File: config.mk
export PLATFORM = asap7
export DESIGN_NAME = aes_round_ctrl
export DESIGN_NICKNAME = d
export VERILOG_FILES = /design/src/rtl/aes_round_ctrl.sv
export SDC_FILE = /design/constraint.sdc
export NUM_CORES = 1
export LEC_CHECK = 0
export BUFFER_PORTS_ARGS = -buffer_cell BUFx2_ASAP7_75t_R
export CAP_MARGIN = 20
export CORE_UTILIZATION = 30
export CORNER = BC
export DETAILED_ROUTE_END_ITERATION = 10
export GPL_ROUTABILITY_DRIVEN = 0
export PLACE_DENSITY = 0.66
export SYNTH_ARGS = -nofsm -noshare
export SYNTH_HDL_FRONTEND = slang
export SYNTH_SLANG_ARGS = --single-unit
File: constraint.sdc
# times in ps, capacitances in fF
create_clock -name clk -period 165 [get_ports clk]
set_clock_uncertainty 5 [all_clocks]
set_input_delay 49.5 -clock clk [delete_from_list [all_inputs] [get_ports clk]]
set_output_delay 49.5 -clock clk [all_outputs]
set_load 1 [all_outputs]
File: src/rtl/aes_round_ctrl.sv
// ---------------------------------------------------------------------------
// aes_round_ctrl
//
// Iterative AES encryption round sequencer. A plaintext block is accepted on
// a valid/ready handshake and whitened with round key 0. The controller then
// steps an external combinational round datapath once per cycle for NR
// rounds. It fetches round keys by index from the key-expansion store and
// presents the ciphertext on a valid/ready output handshake.
//
// Parameters
//   NR         number of rounds: 10, 12 or 14 (AES-128/192/256)
//
// Ports
//   clk        rising-edge clock
//   rst        synchronous active-high reset, highest priority
//   in_valid   plaintext block valid
//   in_ready   controller can accept a block (IDLE only)
//   in_block   plaintext, byte 0 in [127:120]
//   rk_idx     round-key index requested from the key store
//   rk         round key for rk_idx, returned combinationally
//   dp_state   state fed to the round datapath
//   dp_final   final round, so the datapath skips MixColumns
//   dp_result  combinational round output for dp_state/rk
//   out_valid  out_block holds ciphertext
//   out_ready  consumer accepts out_block
//   out_block  ciphertext
//   busy       high while a block is in ROUND or DONE
//   round      current round counter
// ---------------------------------------------------------------------------
module aes_round_ctrl #(
  parameter int NR = 10
) (
  input  logic         clk,
  input  logic         rst,
  input  logic         in_valid,
  output logic         in_ready,
  input  logic [127:0] in_block,
  output logic [3:0]   rk_idx,
  input  logic [127:0] rk,
  output logic [127:0] dp_state,
  output logic         dp_final,
  input  logic [127:0] dp_result,
  output logic         out_valid,
  input  logic         out_ready,
  output logic [127:0] out_block,
  output logic         busy,
  output logic [3:0]   round
);

  // Only the three AES key sizes are meaningful round counts.
  if (!((NR == 10) || (NR == 12) || (NR == 14))) begin : g_bad_nr
    $error("aes_round_ctrl: NR must be 10, 12 or 14");
  end

  localparam logic [3:0] C_NR = 4'(NR);

  typedef enum logic [1:0] {
    S_IDLE  = 2'd0,
    S_ROUND = 2'd1,
    S_DONE  = 2'd2
  } state_t;

  state_t       r_fsm;
  logic [127:0] r_state;
  logic [3:0]   r_round;
  logic         r_in_ready;
  logic         r_out_valid;
  logic         r_busy;
  logic         r_dp_final;
  logic [3:0]   r_rk_idx;

  logic         w_last;
  logic [3:0]   w_round_nxt;

  assign w_last      = (r_round == C_NR);
  assign w_round_nxt = r_round + 4'd1;

  // The rk_idx and dp_final outputs are registered. They are loaded with the
  // values for the round that the state will be in after this edge, so the
  // key store and the datapath see them in the same cycle as that round.
  // Sequencer FSM: block state, round counter and all registered outputs.
  always_ff @(posedge clk) begin
    if (rst) begin
      r_fsm       <= S_IDLE;
      r_state     <= 128'd0;
      r_round     <= 4'd0;
      r_in_ready  <= 1'b1;
      r_out_valid <= 1'b0;
      r_busy      <= 1'b0;
      r_dp_final  <= 1'b0;
      r_rk_idx    <= 4'd0;
    end else begin
      case (r_fsm)
        S_IDLE: begin
          if (in_valid) begin
            // Initial AddRoundKey with key 0 (rk_idx is 0 in IDLE).
            r_state    <= in_block ^ rk;
            r_round    <= 4'd1;
            r_fsm      <= S_ROUND;
            r_in_ready <= 1'b0;
            r_busy     <= 1'b1;
            r_rk_idx   <= 4'd1;
            r_dp_final <= 1'b0;
          end else begin
            r_in_ready <= 1'b1;
            r_busy     <= 1'b0;
            r_rk_idx   <= 4'd0;
            r_dp_final <= 1'b0;
          end
        end
        S_ROUND: begin
          r_state <= dp_result;
          if (w_last) begin
            r_fsm       <= S_DONE;
            r_out_valid <= 1'b1;
            r_rk_idx    <= 4'd0;
            r_dp_final  <= 1'b0;
          end else begin
            r_round    <= w_round_nxt;
            r_rk_idx   <= w_round_nxt;
            r_dp_final <= (w_round_nxt == C_NR);
          end
        end
        S_DONE: begin
          // The ciphertext stays in r_state until the next block is accepted.
          if (out_ready) begin
            r_fsm       <= S_IDLE;
            r_round     <= 4'd0;
            r_out_valid <= 1'b0;
            r_busy      <= 1'b0;
            r_in_ready  <= 1'b1;
          end else begin
            r_out_valid <= 1'b1;
          end
        end
        default: begin
          // Unreachable encoding: return to a clean IDLE.
          r_fsm       <= S_IDLE;
          r_round     <= 4'd0;
          r_in_ready  <= 1'b1;
          r_out_valid <= 1'b0;
          r_busy      <= 1'b0;
          r_dp_final  <= 1'b0;
          r_rk_idx    <= 4'd0;
        end
      endcase
    end
  end

  assign in_ready  = r_in_ready;
  assign out_valid = r_out_valid;
  assign busy      = r_busy;
  assign dp_final  = r_dp_final;
  assign rk_idx    = r_rk_idx;
  assign round     = r_round;
  assign dp_state  = r_state;
  assign out_block = r_state;

endmodule

==> flow_summary.json, run 1 <==
{
  "antenna_left": 0,
  "finalNonFillerCells": 1660,
  "required_ps": 111,
  "worstRegToRegCells": 6,
  "worst_slew_margin_rel": 0.7096,
  "final_area_um2": 184.1,
  "irDropWorstVdd_mv": 8.478,
  "syn_area_um2": 121.9,
  "drc": 0,
  "clock-sinks": 142,
  "hold_depth": 3,
  "cts_tree": "built",
  "p_leak_nw": 122.8,
  "hpwlAfterDp_mm": 3.444,
  "setup_viol": 373,
  "ios": 656,
  "grt-ovfl-total": 0,
  "yosysWarnings": 1,
  "final_cell_mix": "BUFx2, BUFx3, DFFHQNx1",
  "cts_buffers": 17,
  "critPathBufInv": 2,
  "htree_levels": 4,
  "path_max_fanout": 3,
  "slowest_delay_ps": 45,
  "via_count": 11708,
  "nNetsFinal": 1887,
  "fill_cells": 1939,
  "area_growth_pct": 50.93,
  "rr_startpoint": "r_fsm[0]",
  "synth_seq_area_share": 0.3396,
  "worstReg2RegEnd": "dp_state[53]",
  "initial_core_util": 0.3038,
  "p_per_area_nw_per_um2": 25920,
  "clk_latency_ps": 63,
  "final_common_cell": "BUFx2",
  "hold_viol_final": 0,
  "multi_input_area_um2": 58.39,
  "grt_max_degree": 51,
  "path_cells": "INVx2 > BUFx3",
  "ys_types": 32,
  "rows": 74,
  "violations": "setup timing",
  "power_mw": 4.771,
  "setup.worst_path.class": "reg -> out",
  "drv_slew": 0,
  "crit_path_top_delay_cell": "DFFHQNx2",
  "dieWidth_um": 22.16,
  "avgSynthCellArea_um2": 0.1314,
  "min_period_ps": 187.4,
  "grt_pass1_vias": 11280,
  "holdWs_ps": 7.900,
  "place_area_um2": 164.1,
  "holdPathEnd": "round[0]",
  "io_buffers": 655,
  "grt_usage": 0.1012,
  "wire_per_inst_um": 2.673,
  "final_core_util": 0.4586,
  "drtIter0Drc": 252,
  "min-delay-start": "out_ready",
  "tightestPinTransition_ps": 92.94,
  "cap_violations": 0,
  "yosys_register_bits": 142,
  "min_path_type": "in -> reg",
  "status": "finished, violations left",
  "diodes": 0,
  "clk_pin_slew_ps": 12,
  "regToRegSetupSlack_ps": -15,
  "rsz0062_at_grt": "true",
  "die_h_um": 22.16,
  "firstDrtPassIters": 5,
  "crit_family": "flip-flops",
  "start_kind": "flop",
  "wl_mm": 4.437,
  "clock_path_buffers": 2,
  "regArea_um2": 41.47,
  "cp-end-kind": "output port",
  "critPathArrivalTime_ps": 133,
  "grt_pass1_wl_mm": 6.146,
  "netlist_instances": 928,
  "dp.cells": 1582,
  "startpoint": "round[1]",
  "core_area_um2": 401.4,
  "fmax_mhz": 5336,
  "drive_gt1_frac": 0.7097,
  "synth_fp_nets": 1316,
  "vias_per_cell": 7.053,
  "die-area_um2": 491.1,
  "root_buffer": "BUFx4",
  "final.period_utilization": 1.136,
  "timing.final.ws_setup_ps": -22.40
}
kinds of logic (layout without fill, tap and decap cells):
| group | after synthesis | after routing | synth area share |
|---|---|---|---|
| buf+inv | 347 | 930 | 0.1845 |
| compound gates | 281 | 281 | 0.2829 |
| flops | 142 | 142 | 0.3396 |
| xor+xnor | 130 | 130 | 0.1710 |
| simple gates | 28 | 29 | 0.02212 |
cells in the mapped netlist:
master,instances,area (um^2)
BUFx6f,15,2.187
OA211x2,3,0.3499
AND2x2,3,0.2624
XOR2x2,128,20.53
AOI211x1,1,0.1750
OR3x1,6,0.5249
INVx2,1,0.05832
AO32x1,130,15.16
NOR2x1,3,0.2624
AO221x1,1,0.1458
AND3x1,3,0.2624
AND2x4,1,0.1458
NAND2x1,4,0.3499
BUFx5,1,0.1166
OA21x2,3,0.3062
AO21x2,1,0.1021
NOR2x2,1,0.1458
DFFHQNx1,142,41.41
INVx1,142,6.211
INVx4,1,0.08748
AO21x1,7,0.6124
BUFx2,173,12.61
OR4x1,1,0.1021
AO22x1,128,16.80
AOI21x1,5,0.5832
OR2x2,2,0.1750
BUFx3,14,1.225
XNOR2x2,2,0.3208
AO33x2,1,0.1458
OAI21x1,1,0.1166
AND4x1,3,0.3062
NAND3x1,1,0.1604
per-stage QoR:
step	TNS [ps]	setup slack (ps)
2_1_floorplan	0	3.008
3_3_place_gp	-1676	-18.87
3_5_place_dp	-1991	-23.08
4_1_cts	-5426	-26.76
5_1_grt	-7303	-28.31
6_report	-4738	-22.40
timing repair:
item	CTS	global route
endpoints found under the hold margin	0	0
setup buffers	19	11
gates cloned	10	13
setup endpoints to repair	361	399
pin swaps	5	17
hold buffers	0	0
resized for setup	403	93
area by class of cell:
class                      instances  share of cell area
clock buffer                      27             0.02931
clock inverter                     5            0.002297
inverter                         144             0.04452
multi-input combinational        440              0.3173
sequential                       142              0.2253
tap                              148             0.02345
timing repair buffer             754              0.3579
flip-flops by register name, summed over array words and instances (netlist names):
register and flops:
dp_state 128, r_fsm 2, out_valid 1, rk_idx 4
in_ready 1, dp_final 1, round 4, busy 1
tightest hold or removal path, cell delays in order:
cell and delay [ps]:
BUFx2 13, OA21x2 16, AOI211x1 7
metal layers:
metal  vias up  track usage  wire length (um)
M7           -            0                 0
M6           0            0                 0
M5           0      0.05558               414
M4         405      0.05165               611
M3        1111       0.1838              1913
M2        5905       0.2106              1499
M1        4287            -                 -
worst max path at each step:
stage,endpoint,slack (ps),cells after the start
final,round[1],-22,2
after floorplan,dp_state[0],3,6
after global placement,dp_state[59],-19,5
after global routing,round[1],-28,2
after CTS,out_valid,-27,2
after detailed placement,dp_state[59],-23,5
power by group:
part	switching, mW	internal [mW]
Clock	0.544	0.926
Combinational	0.657	1.05
Sequential	0.0737	1.52
Total	1.27	3.50
Power figures use the tool's default switching activity.
==> run 2: changes to the inputs <==
--- a/config.mk
+++ b/config.mk
@@ -5,13 +5,15 @@
 export SDC_FILE = /design/constraint.sdc
 export NUM_CORES = 1
 export LEC_CHECK = 0
+export ABC_AREA = 1
 export BUFFER_PORTS_ARGS = -buffer_cell BUFx2_ASAP7_75t_R
 export CAP_MARGIN = 20
 export CORE_UTILIZATION = 30
 export CORNER = BC
+export CTS_CLUSTER_DIAMETER = 5
 export DETAILED_ROUTE_END_ITERATION = 10
 export GPL_ROUTABILITY_DRIVEN = 0
-export PLACE_DENSITY = 0.66
+export PLACE_DENSITY = 0.67
 export SYNTH_ARGS = -nofsm -noshare
 export SYNTH_HDL_FRONTEND = slang
 export SYNTH_SLANG_ARGS = --single-unit
==> flow_summary.json, run 2 <==
{
  "ctsHoldBuffers": 0,
  "clk_latency_ps": 60,
  "grt_max_degree": 26,
  "cpMostUsedCell": "BUFx6f",
  "synth_most_common_cell": "BUFx2",
  "ios": 656,
  "status": "finished, violations left",
  "intPower_mw": 3.916,
  "wire_per_inst_um": 2.164,
  "synth_common_cells": "BUFx2, INVx1, DFFHQNx1, OAI21x1, OA21x2",
  "irDropWorstVdd_mv": 11.89,
  "clockPowerShare": 0.357,
  "drv_slew": 0,
  "clock-sinks": 142,
  "rsz0062_at_grt": "true",
  "p_leak_nw": 168.3,
  "slowest_delay_ps": 50,
  "synth-main-ff-cell": "DFFHQNx1",
  "combPwrFrac": 0.359,
  "yosys_register_bits": 142,
  "grt-ovfl-total": 0,
  "timing.final.ws_setup_ps": -25.73,
  "fmax_mhz": 5243,
  "ys_types": 22,
  "seq_power_share": 0.284,
  "start_kind": "flop",
  "largest_reg_flops": 128,
  "grt_usage": 0.08826,
  "crit_path_top_delay_cell": "DFFHQNx2",
  "yosysTopAreaCellShare": 0.2870,
  "grt_pass1_wl_mm": 6.346,
  "root_buffer": "BUFx8",
  "worst_slew_margin_rel": 0.8416,
  "yosysWarnings": 1,
  "netlist_top_cells_area": "DFFHQNx1, XNOR2x2, OAI21x1",
  "grt_pass1_vias": 12275,
  "final.period_utilization": 1.156,
  "synth_top_area_cell": "DFFHQNx1",
  "drive_gt1_frac": 0.8085,
  "diodes": 0,
  "hpwlAfterDp_mm": 3.458,
  "vias_per_cell": 6.055,
  "core_area_um2": 472.4,
  "htree_levels": 4,
  "syn_area_um2": 144.3,
  "cts_buffers": 17,
  "netlist_instances": 1180,
  "setup_viol": 406,
  "fill_cells": 2118,
  "p_switching_mw": 1.435,
  "io_buffers": 655,
  "antenna_left": 0,
  "grt_busiest_layer": "M2",
  "drtIter0Drc": 125,
  "final_core_util": 0.4758,
  "path_max_fanout": 9,
  "via_count": 12353,
  "cap_violations": 0,
  "synth_seq_area_share": 0.2870,
  "drc": 0,
  "hold_viol_final": 0,
  "min_period_ps": 190.7,
  "rows": 80,
  "p_per_area_nw_per_um2": 23810,
  "area_growth_pct": 55.81,
  "path_cells": "BUFx6f > NAND2x2 > NOR2x2 > INVx4 > BUFx12f > BUFx6f > OAI21x1 > OA21x2",
  "final_common_cell": "BUFx2",
  "switching_share": 0.2682,
  "initial_core_util": 0.3054,
  "violations": "setup timing",
  "cts_tree": "built",
  "final_cell_mix": "BUFx2, BUFx3, DFFHQNx1",
  "min_path_type": "in -> reg",
  "grtUsagem3": 0.1668,
  "dieWidth_um": 23.93,
  "setup.worst_path.class": "reg -> reg",
  "nNetsFinal": 2256,
  "clk_pin_slew_ps": 9,
  "tightestPinTransition_ps": 50.68,
  "use_m2": 0.1810,
  "wl_mm": 4.414,
  "die-area_um2": 572.5,
  "die_h_um": 23.93,
  "async_flop_share": 0,
  "avgSynthCellArea_um2": 0.1223,
  "synth_fp_nets": 1568,
  "required_ps": 208,
  "clock_path_buffers": 2,
  "cp-end-kind": "flop",
  "firstDrtPassIters": 4,
  "critPathArrivalTime_ps": 234,
  "power_mw": 5.352,
  "grtUsagem4": 0.04562
}
## run 2: changes by cell type after synthesis, sizes merged, moves of 8 or more
| cell | before | now |
|---|---|---|
| XOR2 | 128 | 1 |
| AO32 | 130 | 0 |
| OAI21 | 1 | 137 |
| AND2 | 4 | 128 |
| XNOR2 | 2 | 128 |
| NAND2 | 4 | 144 |
| NOR2 | 4 | 12 |
| OA21 | 3 | 132 |
| BUF | 203 | 187 |
| AO22 | 128 | 0 |
## run 2: final timing paths
check           startpoint           end  slack [ps]  cells past startpoint
max               r_fsm[1]  dp_state[34]         -26                      8
min          dp_result[65]  dp_state[65]          12                      4
min reg2reg      rk_idx[1]     rk_idx[1]          46                      2
max reg2reg       r_fsm[1]  dp_state[34]         -26                      8
## run 2: power by group through the flow
stage	clock [mW]	sequential [mW]	combinational [mW]
finish	1.91	1.52	1.92
global route	1.98	1.52	2.00
CTS	1.94	1.52	1.84
detailed placement	0	1.53	1.54
global placement	0	1.53	1.53
floorplan	0	1.52	1.05
## run 2: layout make-up
type	instances	area, um^2	area share
Multi-Input combinational cell	701	84.32	0.3751
Timing Repair Buffer	855	77.71	0.3457
Sequential cell	142	41.45	0.1844
Inverter	150	8.675	0.03860
Clock buffer	31	7.844	0.03490
Tap cell	160	4.666	0.02076
Timing Repair inverter	1	0.1021	0.0004541
## run 2: timing repair
| action | 4_1_cts | 5_1_grt |
|---|---|---|
| gates cloned | 13 | 6 |
| gates resized for setup | 522 | 50 |
| pin swaps | 5 | 22 |
| setup buffers | 67 | 49 |
| endpoints found under the setup margin | 401 | 410 |
## run 2: metal layers
| metal | wire [um] | vias up | part of all wire |
|---|---|---|---|
| M2 | 1511 | 6191 | 0.34 |
| M1 | - | 4876 | - |
| M7 | 0 | - | 0 |
| M5 | 389 | 0 | 0.088 |
| M6 | 0 | 0 | 0 |
| M3 | 1924 | 922 | 0.44 |
| M4 | 589 | 364 | 0.13 |
## run 2: per-stage QoR
stage / std cells / TNS [ps] / cell area [um^2] / worst slack [ps] / hold WS [ps]
floorplan: 1180 / -718.9 / 145.1 / -6.385 / 39.08
global placement: 1881 / -2976 / 189.8 / -29.05 / 38.59
detailed placement: 1881 / -3038 / 189.8 / -29.54 / 38.74
CTS: 1991 / -6351 / 218.1 / -22.08 / 7.169
global route: 2040 / -7715 / 224.8 / -29.22 / 9.111
finish: 2040 / -5375 / 224.8 / -25.73 / 12.11
## run 2: critical path: cells and delay by family (launching register included)
kind | cells | cell delay (ps)
AO/OA/AOI/OAI | 2 | 27
AND/OR/NAND/NOR | 2 | 19
flip-flops | 1 | 50
buffers and inverters | 4 | 65
## run 2: cell families after synthesis
family,count (synthesis),share of synthesized area
AOI/OAI and AO/OA,282,0.2143
xor gates and xnor gates,129,0.1434
buffers and inverters,337,0.1559
DFF,142,0.2870
and+or+nand+nor,290,0.1994
==> run 3: changes to the inputs <==
--- a/config.mk
+++ b/config.mk
@@ -14,6 +14,7 @@
 export DETAILED_ROUTE_END_ITERATION = 10
 export GPL_ROUTABILITY_DRIVEN = 0
 export PLACE_DENSITY = 0.67
+export SKIP_LAST_GASP = 1
 export SYNTH_ARGS = -nofsm -noshare
 export SYNTH_HDL_FRONTEND = slang
 export SYNTH_SLANG_ARGS = --single-unit
==> flow_summary.json, run 3 (synthesis results as in run 2) <==
{
  "wl_mm": 4.421,
  "irDropWorstVdd_mv": 11.03,
  "required_ps": 208,
  "min-delay-start": "dp_result[28]",
  "cp-end-kind": "flop",
  "grt_max_degree": 26,
  "setup.worst_path.class": "reg -> reg",
  "grt_pass1_wl_mm": 6.348,
  "core_area_um2": 472.4,
  "setup_viol": 409,
  "worstRegToRegCells": 8,
  "critPathArrivalTime_ps": 232,
  "grt_usage": 0.08830,
  "intPower_mw": 3.939,
  "fill_cells": 2112,
  "cap_violations": 0,
  "multi_input_area_um2": 85.02,
  "io_buffers": 655,
  "drc": 0,
  "rows": 80,
  "path_max_fanout": 9,
  "grt-ovfl-total": 0,
  "holdWs_ps": 11.96,
  "wl_m3_mm": 1.935,
  "wl_m4_um": 586,
  "via_count": 12411,
  "root_buffer": "BUFx8",
  "startpoint": "r_fsm[1]",
  "wire_per_inst_um": 2.157,
  "combPwrFrac": 0.363,
  "timing.final.ws_setup_ps": -23.88,
  "dieWidth_um": 23.93,
  "grt_pass1_vias": 12272,
  "firstDrtPassIters": 4,
  "htree_levels": 4,
  "final_cell_mix": "BUFx2, BUFx3, DFFHQNx1",
  "ios": 656,
  "clk_pin_slew_ps": 11,
  "dp_slack_ps": -29.54,
  "min_path_type": "in -> reg",
  "die_h_um": 23.93,
  "violations": "setup timing",
  "final_common_cell": "BUFx2",
  "drive_gt1_frac": 0.8122,
  "hpwlAfterDp_mm": 3.458,
  "start_kind": "flop",
  "vias_per_cell": 6.054,
  "p_leak_nw": 170.8,
  "status": "finished, violations left",
  "nNetsFinal": 2266,
  "setup_tns_ps": -5202,
  "rr_startpoint": "r_fsm[1]",
  "switching_share": 0.2685,
  "p_per_area_nw_per_um2": 23720,
  "rsz0062_at_grt": "true",
  "min_period_ps": 188.9,
  "largest_reg_flops": 128,
  "drv_slew": 0,
  "p_switching_mw": 1.446,
  "area_growth_pct": 57.36,
  "worst_slew_margin_rel": 0.8414,
  "final.period_utilization": 1.145,
  "antenna_left": 0,
  "clock_path_buffers": 2,
  "fmax_mhz": 5294,
  "drtIter0Drc": 94,
  "seq_power_share": 0.282,
  "cts_tree": "built",
  "tightestPinTransition_ps": 50.76,
  "wl_m2_mm": 1.511,
  "clockPowerShare": 0.355,
  "cts_buffers": 17,
  "hold_viol_final": 0,
  "regArea_um2": 41.45,
  "final_core_util": 0.4805,
  "die-area_um2": 572.5,
  "hold_depth": 4,
  "initial_core_util": 0.3054,
  "clk_latency_ps": 60,
  "clock-sinks": 142,
  "diodes": 0
}
run 3: cell types whose count changed in the layout (fill, tap and decap cells not counted):
cell,delta
NAND2x1,-4
NAND2x2,+4
AND2x4,+7
BUFx6f,+7
NOR2x1,-1
AND2x2,-7
BUFx12f,+1
BUFx4,-1
NOR2x2,+1
BUFx4f,+3
run 3: repair_timing:
item / CTS / global route
gates cloned: 13 / 8
pin swaps: 5 / 37
endpoints found under the hold margin: 0 / 0
hold buffers: 0 / 0
resized for setup: 520 / 78
setup endpoints to repair: 401 / 410
setup buffers: 67 / 58
run 3: power by group through the flow:
stage               logic [mW]  registers (mW)  clock network [mW]
finish                    1.95            1.52                1.91
global route              2.03            1.52                1.98
CTS                       1.84            1.52                1.94
detailed placement        1.54            1.53                   0
global placement          1.53            1.53                   0
floorplan                 1.05            1.52                   0
run 3: layout make-up:
class                      instances  area share
multi-input combinational        701      0.3745
clock buffer                      31     0.03456
tap                              160     0.02055
timing repair buffer             865      0.3491
timing repair inverter             1   0.0004496
inverter                         150     0.03822
sequential                       142      0.1826
run 3: through the flow:
| step | cell area (um^2) | power, mW | std cells |
|---|---|---|---|
| global placement | 189.8 | 3.059 | 1881 |
| finish | 227.0 | 5.385 | 2050 |
| CTS | 218.0 | 5.302 | 1991 |
| floorplan | 145.1 | 2.573 | 1180 |
| detailed placement | 189.8 | 3.063 | 1881 |
| global route | 227.0 | 5.535 | 2050 |
run 3: worst max-delay path, cell delays in order (launching register included):
cell      delay [ps]
DFFHQNx2          50
BUFx6f            17
NAND2x2            8
NOR2x2            11
INVx4             10
BUFx12f           15
BUFx6f            22
OAI21x1           10
OA21x2            17
run 3: layer usage:
metal | global-route usage | up-vias | part of all wire
M7 | 0 | - | 0
M6 | 0 | 0 | 0
M5 | 0.04241 | 0 | 0.088
M4 | 0.04583 | 361 | 0.13
M3 | 0.1668 | 919 | 0.44
M2 | 0.1810 | 6235 | 0.34
M1 | - | 4896 | -
run 3: worst paths after layout:
| path | end | slack [ps] |
|---|---|---|
| worst min register to register | rk_idx[1] | 46 |
| worst max register to register | dp_state[34] | -24 |
| worst max-delay path | dp_state[34] | -24 |
| worst min-delay path | dp_state[28] | 12 |
